[src/rtl/mul16_seq_if.sv]
`default_nettype none
// ============================================================================
//  Module      : mul16_seq_if
//  Description : Request/response bundle for the sequential 16x16 multiplier.
//                master : drives start/a/b, observes busy/done/out
//                slave  : the multiplier itself
//  Signals     : start      - operation request
//                a, b       - multiplicand / multiplier
//                busy       - operation in progress (RUN or DONE)
//                done       - one-cycle completion pulse
//                out        - low 16 bits of a*b
//  Revision    : 1.0 - initial release
// ============================================================================
interface mul16_seq_if;
  logic        start;
  logic [15:0] a;
  logic [15:0] b;
  logic        busy;
  logic        done;
  logic [15:0] out;

  modport master (
    output start, a, b,
    input  busy, done, out
  );

  modport slave (
    input  start, a, b,
    output busy, done, out
  );
endinterface
`default_nettype wire

[src/rtl/mul16_seq.sv]
`default_nettype none
// ============================================================================
//  Module      : mul16_seq
//  Description : Shift-and-add 16x16 multiplier returning the low 16 bits of
//                the product. All accumulation goes through a single add16
//                instance; carry-out is discarded so the result wraps.
//  Ports       : clk     - clock, rising-edge active
//                reset   - asynchronous, active-high reset
//                bus     - mul16_seq_if.slave (start, a, b, busy, done, out)
//  Parameters  : EARLY_EXIT - nonzero: stop once remaining multiplier bits
//                             are all zero; zero: always 16 RUN cycles
//  Revision    : 1.0 - initial release
// ============================================================================

// Plain 16-bit adder; the carry-out is intentionally dropped.
module add16 (
  input  wire logic [15:0] x,
  input  wire logic [15:0] y,
  output logic      [15:0] sum
);
  assign sum = x + y;
endmodule

module mul16_seq #(
  parameter int EARLY_EXIT = 1
) (
  input  wire logic     clk,
  input  wire logic     reset,
  mul16_seq_if.slave    bus
);

  localparam logic [1:0] IDLE = 2'd0;
  localparam logic [1:0] RUN  = 2'd1;
  localparam logic [1:0] DONE = 2'd2;

  logic [1:0]  state;
  logic [1:0]  state_nxt;
  logic [15:0] mcand;
  logic [15:0] mplier;
  logic [15:0] acc;
  logic [3:0]  cnt;
  logic [15:0] acc_sum;
  logic        run_last;

  add16 u_add16 (
    .x   (acc),
    .y   (mcand),
    .sum (acc_sum)
  );

  // The current cycle is the final RUN cycle either after the 16th bit, or
  // (with early exit) when nothing but zeros would be left after this shift.
  assign run_last = (cnt == 4'd15) ||
                    ((EARLY_EXIT != 0) && (mplier[15:1] == 15'd0));

  // State register
  always_ff @(posedge clk or posedge reset) begin
    if (reset) begin
      state <= IDLE;
    end else begin
      state <= state_nxt;
    end
  end

  // Next-state logic
  always_comb begin
    state_nxt = state;
    case (state)
      IDLE:    if (bus.start) state_nxt = RUN;
      RUN:     if (run_last)  state_nxt = DONE;
      DONE:    state_nxt = IDLE;
      default: state_nxt = IDLE;
    endcase
  end

  // Output logic
  always_comb begin
    bus.busy = 1'b0;
    bus.done = 1'b0;
    case (state)
      RUN:  bus.busy = 1'b1;
      DONE: begin
        bus.busy = 1'b1;
        bus.done = 1'b1;
      end
      default: ;
    endcase
  end

  // Datapath. Operands are captured only on an accepted start, so input
  // changes mid-operation are invisible; acc is held through DONE and IDLE.
  always_ff @(posedge clk or posedge reset) begin
    if (reset) begin
      mcand  <= 16'd0;
      mplier <= 16'd0;
      acc    <= 16'd0;
      cnt    <= 4'd0;
    end else begin
      case (state)
        IDLE: begin
          if (bus.start) begin
            mcand  <= bus.a;
            mplier <= bus.b;
            acc    <= 16'd0;
            cnt    <= 4'd0;
          end
        end
        RUN: begin
          if (mplier[0]) begin
            acc <= acc_sum;
          end
          mcand  <= {mcand[14:0], 1'b0};
          mplier <= {1'b0, mplier[15:1]};
          cnt    <= cnt + 4'd1;
        end
        default: ;
      endcase
    end
  end

  assign bus.out = acc;

endmodule
`default_nettype wire

[src/flat_wrapper.sv]
// flat-port wrapper written by rule: the top's interface ports become plain ports
module mul16_seq_flat 
#(
  parameter int EARLY_EXIT = 1
)
  (clk, reset, bus_start, bus_a, bus_b, bus_busy, bus_done, bus_out);
  mul16_seq_if bus_i ();
  input  wire logic clk;
  input  wire logic reset;
  input wire logic [$bits(bus_i.start)-1:0] bus_start;
  input wire logic [$bits(bus_i.a)-1:0] bus_a;
  input wire logic [$bits(bus_i.b)-1:0] bus_b;
  output wire logic [$bits(bus_i.busy)-1:0] bus_busy;
  output wire logic [$bits(bus_i.done)-1:0] bus_done;
  output wire logic [$bits(bus_i.out)-1:0] bus_out;
  assign bus_i.start = bus_start;
  assign bus_i.a = bus_a;
  assign bus_i.b = bus_b;
  assign bus_busy = bus_i.busy;
  assign bus_done = bus_i.done;
  assign bus_out = bus_i.out;
  mul16_seq #(.EARLY_EXIT(EARLY_EXIT)) u_core (.clk(clk), .reset(reset), .bus(bus_i));
endmodule
[config.mk]
export PLATFORM = ihp-sg13g2
export DESIGN_NAME = mul16_seq_flat
export DESIGN_NICKNAME = d
export VERILOG_FILES = /design/src/rtl/mul16_seq_if.sv /design/src/rtl/mul16_seq.sv /design/src/flat_wrapper.sv
export SDC_FILE = /design/constraint.sdc
export NUM_CORES = 1
export LEC_CHECK = 0
export BUFFER_PORTS_ARGS = -buffer_cell sg13g2_buf_2
export CAP_MARGIN = 30
export CORE_MARGIN = 30
export CORE_UTILIZATION = 40
export DETAILED_ROUTE_END_ITERATION = 8
export GPL_TIMING_DRIVEN = 1
export HOLD_SLACK_MARGIN = 0.08
export PLACE_DENSITY = 0.69
export REMOVE_ABC_BUFFERS = 1
export SYNTH_ARGS = -nofsm -noshare
export SYNTH_HDL_FRONTEND = slang
export SYNTH_SLANG_ARGS = --single-unit
[constraint.sdc]
create_clock -name clk -period 1.8 [get_ports clk]
set_input_delay 0.36 -clock clk [delete_from_list [all_inputs] [get_ports clk]]
set_output_delay 0.36 -clock clk [all_outputs]
set_load 0.01 [all_outputs]
==> results.toml, run 1 <==
[global_routing]
antenna_found_initial = 0
grt_util_all_layers_pct = 5.22
grt_pass1_wl_um = 19300
grt_overflow = 0
grt_pass1_vias = 3081
grt_max_degree = 9

[synth]
synth_cell_type_count = 25
ys_seq_area_share_pct = 46.5
synth_top_area_cell = "dfrbpq_1"
synthSimpleGateAreaFrac_pct = 22.8
synth_cells = 393
yosysWarnings = 1
synth_compound_area_share_pct = 22.2
synth_comb_area_leader = "simple AND/OR/NAND/NOR gates"
muxShareOfSynthArea_pct = 0.638
synth_xor_area_share_pct = 3.57
post-synth-top-area-fraction_pct = 46.5
syn_area_per_cell_um2 = 14.5
synthTopCellsByArea = "dfrbpq_1 (47%), o21ai_1 (9.6%), nand2_1 (7.8%), a21oi_1 (6.7%), and2_1 (5.1%)"
synth_area_mm2 = 0.00569
ys_seq_elements = 54

[floorplan]
fp.dieH_um = 179
num_io_pins = 53
die_w_um = 179
initial_utilization_pct = 40.9
fp-row-count = 31
core_region_area_mm2 = 0.0139
n_tap_cell = 0
die-area_mm2 = 0.0321

[final_layout]
nFillCells = 849
final_area_mm2 = 0.00667
drive_gt1_share_pct = 14.5
stdcell_count = 503
multi_input_area_mm2 = 0.00282
seqCellArea_mm2 = 0.00265
antennaDiodeCount = 0
area.growth.synth_to_final_pct = 17.3
finalNetCount = 538
final_common_cell = "buf_1"
most-common-layout-cells = "buf_1 (63), nand2_1 (61), o21ai_1 (60)"

[place]
preCtsSetupSlack_ps = -133
place_area_mm2 = 0.00646
routabilityCongestion = 0.526
hpwl_um = 9670
dp.cells = 486
place.port_buffers = 52

[sta]
fin_crit_ps = 1820
fin_setup_tns_ps = -22.0
clock_skew_ps = 5.23
setup_viol = 1
drv_fanout = 0
relSlewSlack_pct = 87.7
hold_viol_final = 0
worst_pin_slew_ps = 308
rsz0062_at_grt = "true"
slew_viol_final = 0
fin_crit_sh_pct = 101
setup_ws_ps = -22.0
fmax_mhz = 549

[power_and_ir_drop]
finalPower_mw = 4.89
leakage_nw = 478
p_per_area_mw_per_mm2 = 732
irDropWorstVdd_mv = 12.6

[setup_path]
worstPathMaxFanout = 4
cp.required_ps = 1920
start_kind = "register"
crit_arrival_ps = 1950
critical_path_class = "reg -> reg"
end_kind = "register"
reg2reg_slack_ps = -20

[detailed_routing]
wl_um = 12100
first_pass_iters = 4
first_iter_violations = 137
via_per_inst = 5.98
antenna_left = 0
vias = 3008
wl_per_cell_um = 24.1
drc = 0

[run_status]
outcome = "complete, but fails checks"
violations = "setup timing"

[clock_network]
hold_buffers = 0
h-tree-depth = 3
clock-sinks = 54
clockBufferDepth = 2
clk_latency_ps = 240
cts_made_buffers = 9
clk_root_buffer_cell = "buf_4"
clkTransAtPathRegs_ps = 50
cts_tree = "done"

[min_path]
hp-class = "reg -> reg"

[run]
maxCapViolCount = 0
==> flip-flops by register name (all words and copies together) (netlist names) <==
name            flops
u_core.state        2
u_core.bus.out     16
u_core.mplier      16
u_core.cnt          4
u_core.mcand       16
==> layer usage <==
layer	share of wire [%]	vias to the layer above	GRT usage, %	wire (um)
Metal2	52	1333	12.6	6300
Metal1	-	1613	-	-
Metal3	46	62	8.66	5560
Metal4	2.4	0	0	289
Metal5	0	-	0	0
==> Yosys cell counts <==
cell,n
a21o_1,11
a21oi_1,42
a21oi_2,1
a221oi_1,6
a22oi_1,9
and2_1,32
and3_1,3
buf_1,19
dfrbpq_1,54
inv_1,19
mux2_1,2
nand2_1,61
nand2b_1,1
nand3_1,5
nand4_1,4
nor2_1,28
nor2b_1,2
nor3_1,8
nor4_1,4
nor4_2,1
o21ai_1,60
or2_1,6
or4_1,1
xnor2_1,7
xor2_1,7
==> critical path: stages (launching register included) <==
cell and delay [ps]:
dfrbpq_2 200, a22oi_1 70, o21ai_1 100, buf_2 110, nand3_1 80, a221oi_1 180
a221oi_1 130, or4_1 220, a221oi_1 200, nor4_2 70, xnor2_1 120, o21ai_1 110
a21o_1 120
==> power breakdown <==
| part | internal [mW] | switching, mW |
|---|---|---|
| combinational | 0.786 | 1.03 |
| sequential | 2.31 | 0.321 |
| clock | 0.188 | 0.259 |
==> kinds of logic (layout without fill, tap and decap cells) <==
kind of cell	Yosys count	count (layout)
xor gates and xnor gates	14	14
and+or+nand+nor	156	156
AOI/OAI and AO/OA	129	129
DFF	54	54
buffers and inverters	38	148
muxes	2	2
==> area by class of cell <==
| type | instances | share of cell area (%) |
|---|---|---|
| Clock inverter | 2 | 0.163 |
| Inverter | 19 | 1.55 |
| Timing Repair Buffer | 118 | 14.3 |
| Multi-Input combinational cell | 301 | 42.3 |
| Sequential cell | 54 | 39.7 |
| Clock buffer | 9 | 1.96 |
==> per-stage QoR <==
step                hold slack [ps]  utilization [%]
global placement                284             46.5
CTS                             302             47.7
floorplan                       271                -
detailed placement              289             46.5
global route                    317             48.0
finish                          304             48.0
==> final timing paths <==
kind	cells past startpoint	start	to
worst max-delay path	12	u_core.bus.out[1]	u_core.bus.out[14]
worst min-delay path	2	u_core.mplier[7]	u_core.mplier[7]
worst max register to register	12	u_core.bus.out[1]	u_core.bus.out[14]
worst min register to register	2	u_core.mplier[7]	u_core.mplier[7]
max in group asynchronous	4	reset	u_core.mcand[7]
min in group asynchronous	2	reset	u_core.mplier[8]
==> what timing repair did <==
action	in CTS	in global routing
endpoints found under the setup margin	6	8
setup buffers	3	3
pin swaps	10	6
gates resized for setup	2	5
No activity file was read; power rests on OpenSTA's default activity.
==> run 2: changes to the inputs <==
--- a/config.mk
+++ b/config.mk
@@ -7,6 +7,7 @@
 export LEC_CHECK = 0
 export BUFFER_PORTS_ARGS = -buffer_cell sg13g2_buf_2
 export CAP_MARGIN = 30
+export CORE_ASPECT_RATIO = 0.5
 export CORE_MARGIN = 30
 export CORE_UTILIZATION = 40
 export DETAILED_ROUTE_END_ITERATION = 8
==> run 2 against run 1 <==
The flow still finishes with violations (setup timing). Critical path depth grew 1. Routed wire length is 0.17% higher. Via count grew 2.9%. Core utilization rose by 0.99 points. Hold slack got worse by 5.6 ps.
==> results.toml, run 2 (synthesized netlist as in run 1, its figures left out) <==
[run_status]
outcome = "complete, but fails checks"
violations = "setup timing"

[final_layout]
final_common_cell = "buf_1"
nFillCells = 822
drive_gt1_share_pct = 16.2
finalNetCount = 548
final_area_mm2 = 0.00685
area.growth.synth_to_final_pct = 20.4
most-common-layout-cells = "buf_1 (65), buf_2 (62), nand2_1 (61)"
antennaDiodeCount = 0

[floorplan]
fp-row-count = 22
die_w_um = 229
die-area_mm2 = 0.0330
initial_utilization_pct = 40.7
num_io_pins = 53
fp.dieH_um = 144
n_tap_cell = 0
core_region_area_mm2 = 0.0140

[setup_path]
worstSetupStartpoint = "u_core.bus.out[0]"
rr_worst_depth = 13
crit_path_cell_trace = "a22oi_1, buf_1, o21ai_1, buf_2, a21oi_1, o21ai_1, a221oi_1, or4_1, a221oi_1, nor4_2, xnor2_1, o21ai_1, a21o_1"
crit_end = "u_core.bus.out[14]"
regToRegEndpoint = "u_core.bus.out[14]"
critPathMaxStageDelay_ps = 240
path_depth = 13
worst_path_most_repeated_cell = "o21ai_1"
reg2reg_slack_ps = -230
critical_path_class = "reg -> reg"
rr_startpoint = "u_core.bus.out[0]"
start_kind = "register"
critPathSlowestCell = "or4_1"
end_kind = "register"
crit_arrival_ps = 2090
cp.buffers_inverters = 2
worstPathMaxFanout = 4
cp.required_ps = 1860
critPathTopFamily = "compound AO/OA/AOI/OAI gates"

[place]
place_area_mm2 = 0.00640
place.port_buffers = 52
routabilityCongestion = 0.488
hpwl_um = 9090

[power_and_ir_drop]
p_per_area_mw_per_mm2 = 749
irDropWorstVdd_mv = 8.79
finalPower_mw = 5.13
leakage_nw = 479

[min_path]
holdPathStages = 2
hp-class = "reg -> reg"
hp-start = "u_core.mplier[12]"

[clock_network]
clk_root_buffer_cell = "buf_8"
h-tree-depth = 3
clockBufferDepth = 2
clk_latency_ps = 180
hold_buffers = 0
clock-sinks = 54
clkTransAtPathRegs_ps = 30
cts_made_buffers = 9
cts_tree = "done"

[detailed_routing]
first_pass_iters = 4
vias = 3096
metal3_wirelength_um = 5190
wl_um = 12200
antenna_left = 0
drc = 0
drt-metal2-wl_um = 6540
wl_metal4_um = 431
wl_per_cell_um = 23.7
first_iter_violations = 200
via_per_inst = 6.04

[sta]
rsz0062_at_grt = "true"
relSlewSlack_pct = 87.0
fmax_mhz = 492
fin_setup_tns_ps = -1040
slew_viol_final = 0
fin_crit_sh_pct = 113
setup_viol = 8
fin_crit_ps = 2030
clock_skew_ps = 3.50
setup_ws_ps = -234
worst_pin_slew_ps = 325
hold_slack_ps = 298
drv_fanout = 0
hold_viol_final = 0

[global_routing]
grt_pass1_vias = 3144
grt_overflow = 0
grt_max_degree = 9
grt_pass1_wl_um = 19200
antenna_found_initial = 0
grt_util_all_layers_pct = 4.87

[run]
maxCapViolCount = 0
-- run 2: routing by layer --
metal / up-vias / part of all wire [%] / GRT usage (%)
Metal4: 0 / 3.5 / 0.234
Metal2: 1383 / 54 / 11.8
Metal1: 1635 / - / -
Metal5: - / 0 / 0
Metal3: 78 / 43 / 7.82
-- run 2: worst min-delay path, stage by stage, from the launching register on --
cell and delay (ps):
dfrbpq_1 180, nand2_1 40, o21ai_1 40
-- run 2: area by class of cell --
class / count / area (um2) / area share [%]
clock buffers: 9 / 212 / 3.10
clock inverters: 2 / 10.9 / 0.159
inverters: 19 / 103 / 1.51
multi-input cells: 301 / 2820 / 41.2
flip-flops and latches: 54 / 2650 / 38.7
repair buffers: 128 / 1050 / 15.3
-- run 2: through the flow --
stage / util, % / cells / worst slack, ps
floorplan: - / 374 / -1160
global placement: 45.8 / 476 / -57.5
detailed placement: 45.8 / 476 / -163
CTS: 48.6 / 510 / -26.7
global route: 49.0 / 513 / -344
finish: 49.0 / 513 / -234
-- run 2: power by group --
group | internal [mW] | switching [mW]
logic | 0.801 | 1.04
clock network | 0.371 | 0.287
registers | 2.32 | 0.314
total | 3.49 | 1.64
-- run 2: how the worst min path moves through the flow --
stage	slack, ps	end
after floorplan	270	u_core.mplier[4]
after global placement	280	u_core.mplier[3]
after detailed placement	290	u_core.mplier[3]
after CTS	300	u_core.mplier[3]
after global routing	310	u_core.mplier[10]
final	300	u_core.mplier[12]
-- run 2: timing repair --
action	4_1_cts	5_1_grt
gates resized for setup	1	11
setup buffers	23	6
setup endpoints to repair	5	10
pin swaps	11	13
==> run 3: changes to the inputs <==
--- a/config.mk
+++ b/config.mk
@@ -5,7 +5,7 @@
 export SDC_FILE = /design/constraint.sdc
 export NUM_CORES = 1
 export LEC_CHECK = 0
-export BUFFER_PORTS_ARGS = -buffer_cell sg13g2_buf_2
+export BUFFER_PORTS_ARGS = -buffer_cell sg13g2_buf_1
 export CAP_MARGIN = 30
 export CORE_ASPECT_RATIO = 0.5
 export CORE_MARGIN = 30
==> run 3 against run 2 <==
The flow still finishes with violations (setup timing). Clock power decreased by 0.8%. Register-to-register slack improved by 210 ps. Design area decreased by 2.4%. Total power decreased by 1.2%. Sequential cell count unchanged. Fmax increased by 11%. Combinational power decreased by 3%. Critical path type unchanged. Critical endpoint unchanged. Highest routed layer unchanged.
==> results.toml, run 3 (synthesized netlist as in run 1, its figures left out) <==
[final_layout]
area.growth.synth_to_final_pct = 17.6
stdcell_count = 504
most-common-layout-cells = "buf_1 (113), nand2_1 (61), o21ai_1 (60)"
final_common_cell = "buf_1"
final_area_mm2 = 0.00669
drive_gt1_share_pct = 4.76
multi_input_area_mm2 = 0.00282
seqCellArea_mm2 = 0.00265
nFillCells = 841
antennaDiodeCount = 0
finalNetCount = 539

[setup_path]
cp.required_ps = 1860
critPathMaxStageDelay_ps = 210
worst_path_most_repeated_cell = "o21ai_1"
start_kind = "register"
regToRegEndpoint = "u_core.bus.out[14]"
end_kind = "register"
rr_startpoint = "u_core.bus.out[1]"
cp.buffers_inverters = 2
critical_path_class = "reg -> reg"
critPathSlowestCell = "or4_1"
crit_arrival_ps = 1880
reg2reg_slack_ps = -20
critPathTopFamily = "compound AO/OA/AOI/OAI gates"
crit_path_cell_trace = "a22oi_1, o21ai_1, buf_2, a21oi_2, buf_1, o21ai_1, a221oi_1, or4_1, a221oi_1, nor4_2, xnor2_1, o21ai_1, a21o_1"
rr_worst_depth = 13
worstPathMaxFanout = 4

[min_path]
hp-class = "reg -> reg"
holdPathStages = 2
hp-start = "u_core.mplier[10]"
whs_endpoint = "u_core.mplier[10]"

[run]
maxCapViolCount = 0

[clock_network]
clock-sinks = 54
h-tree-depth = 3
clkTransAtPathRegs_ps = 30
cts_tree = "done"
clk_root_buffer_cell = "buf_8"
cts_made_buffers = 9
clockBufferDepth = 2
hold_buffers = 0
clk_latency_ps = 170

[sta]
rsz0062_at_grt = "true"
worst_pin_slew_ps = 254
hold_viol_final = 0
setup_ws_ps = -24.1
drv_fanout = 0
fin_setup_tns_ps = -24.1
relSlewSlack_pct = 89.9
fmax_mhz = 548
fin_crit_ps = 1820
slew_viol_final = 0
setup_viol = 1
fin_crit_sh_pct = 101
clock_skew_ps = 2.52

[floorplan]
num_io_pins = 53
die_w_um = 229
die-area_mm2 = 0.0330
fp.dieH_um = 144
fp-row-count = 22
core_region_area_mm2 = 0.0140
n_tap_cell = 0
initial_utilization_pct = 40.7

[place]
routabilityCongestion = 0.490
place_area_mm2 = 0.00636
hpwl_um = 9070
dp.cells = 483
place.port_buffers = 52

[power_and_ir_drop]
finalPower_mw = 5.06
p_per_area_mw_per_mm2 = 757
leakage_nw = 484
irDropWorstVdd_mv = 10.2

[global_routing]
antenna_found_initial = 0
grt_overflow = 0
grt_max_degree = 9
grt_pass1_wl_um = 18500
grt_util_all_layers_pct = 4.69
grt_pass1_vias = 3006

[detailed_routing]
first_pass_iters = 5
vias = 2954
wl_per_cell_um = 22.6
antenna_left = 0
first_iter_violations = 179
drc = 0
wl_um = 11400
via_per_inst = 5.86

[run_status]
outcome = "complete, but fails checks"
violations = "setup timing"
[run 3: changes by cell type in the layout (fill, tap and decap cells not counted), sizes merged]
cell | before | now
buf | 137 | 128
[run 3: where the power goes]
part           switching (mW)  internal [mW]  total [mW]
Combinational            1.00          0.786        1.79
Clock                   0.282          0.371       0.654
Sequential              0.307           2.31        2.62
Total                    1.59           3.47        5.06
[run 3: through the flow]
| stage | utilization, % | setup WS (ps) | hold slack (ps) |
|---|---|---|---|
| floorplan | - | -1160 | 271 |
| global placement | 45.6 | -37.6 | 289 |
| detailed placement | 45.6 | -102 | 295 |
| CTS | 47.4 | -14.9 | 304 |
| global route | 47.9 | -174 | 318 |
| finish | 47.9 | -24.1 | 303 |
[run 3: area by class of cell]
cell class / count / area share (%)
inverter: 19 / 1.55
sequential: 54 / 39.6
multi-input combinational: 301 / 42.2
clock buffer: 9 / 3.17
clock inverter: 2 / 0.163
timing repair buffer: 119 / 13.3
[run 3: metal layers]
metal	routed length, um	global-route usage [%]	up-vias
Metal2	6150	11.4	1291
Metal3	5000	7.73	47
Metal1	-	-	1616
Metal4	231	0	0
Metal5	0	0	-
[run 3: tightest hold or removal path, stage by stage (launching register included)]
cell and delay [ps]:
dfrbpq_1 190, nand2_1 40, o21ai_1 40
[run 3: how the worst max path moves through the flow]
| stage | from | endpoint | slack [ps] | depth (start not counted) |
|---|---|---|---|---|
| finish | u_core.bus.out[1] | u_core.bus.out[14] | -20 | 13 |
| detailed placement | u_core.bus.out[1] | u_core.bus.out[14] | -100 | 12 |
| floorplan | bus_start | u_core.bus.out[4] | -1160 | 5 |
| CTS | u_core.mcand[0] | u_core.bus.out[14] | -10 | 13 |
| global route | u_core.mcand[0] | u_core.bus.out[14] | -170 | 12 |
| global placement | u_core.bus.out[1] | u_core.bus.out[14] | -40 | 12 |
[run 3: timing repair]
item | in CTS | in global routing
setup buffers | 4 | 6
pin swaps | 10 | 8
gates resized for setup | 2 | 6
endpoints found under the hold margin | 0 | 0
endpoints found under the setup margin | 3 | 8
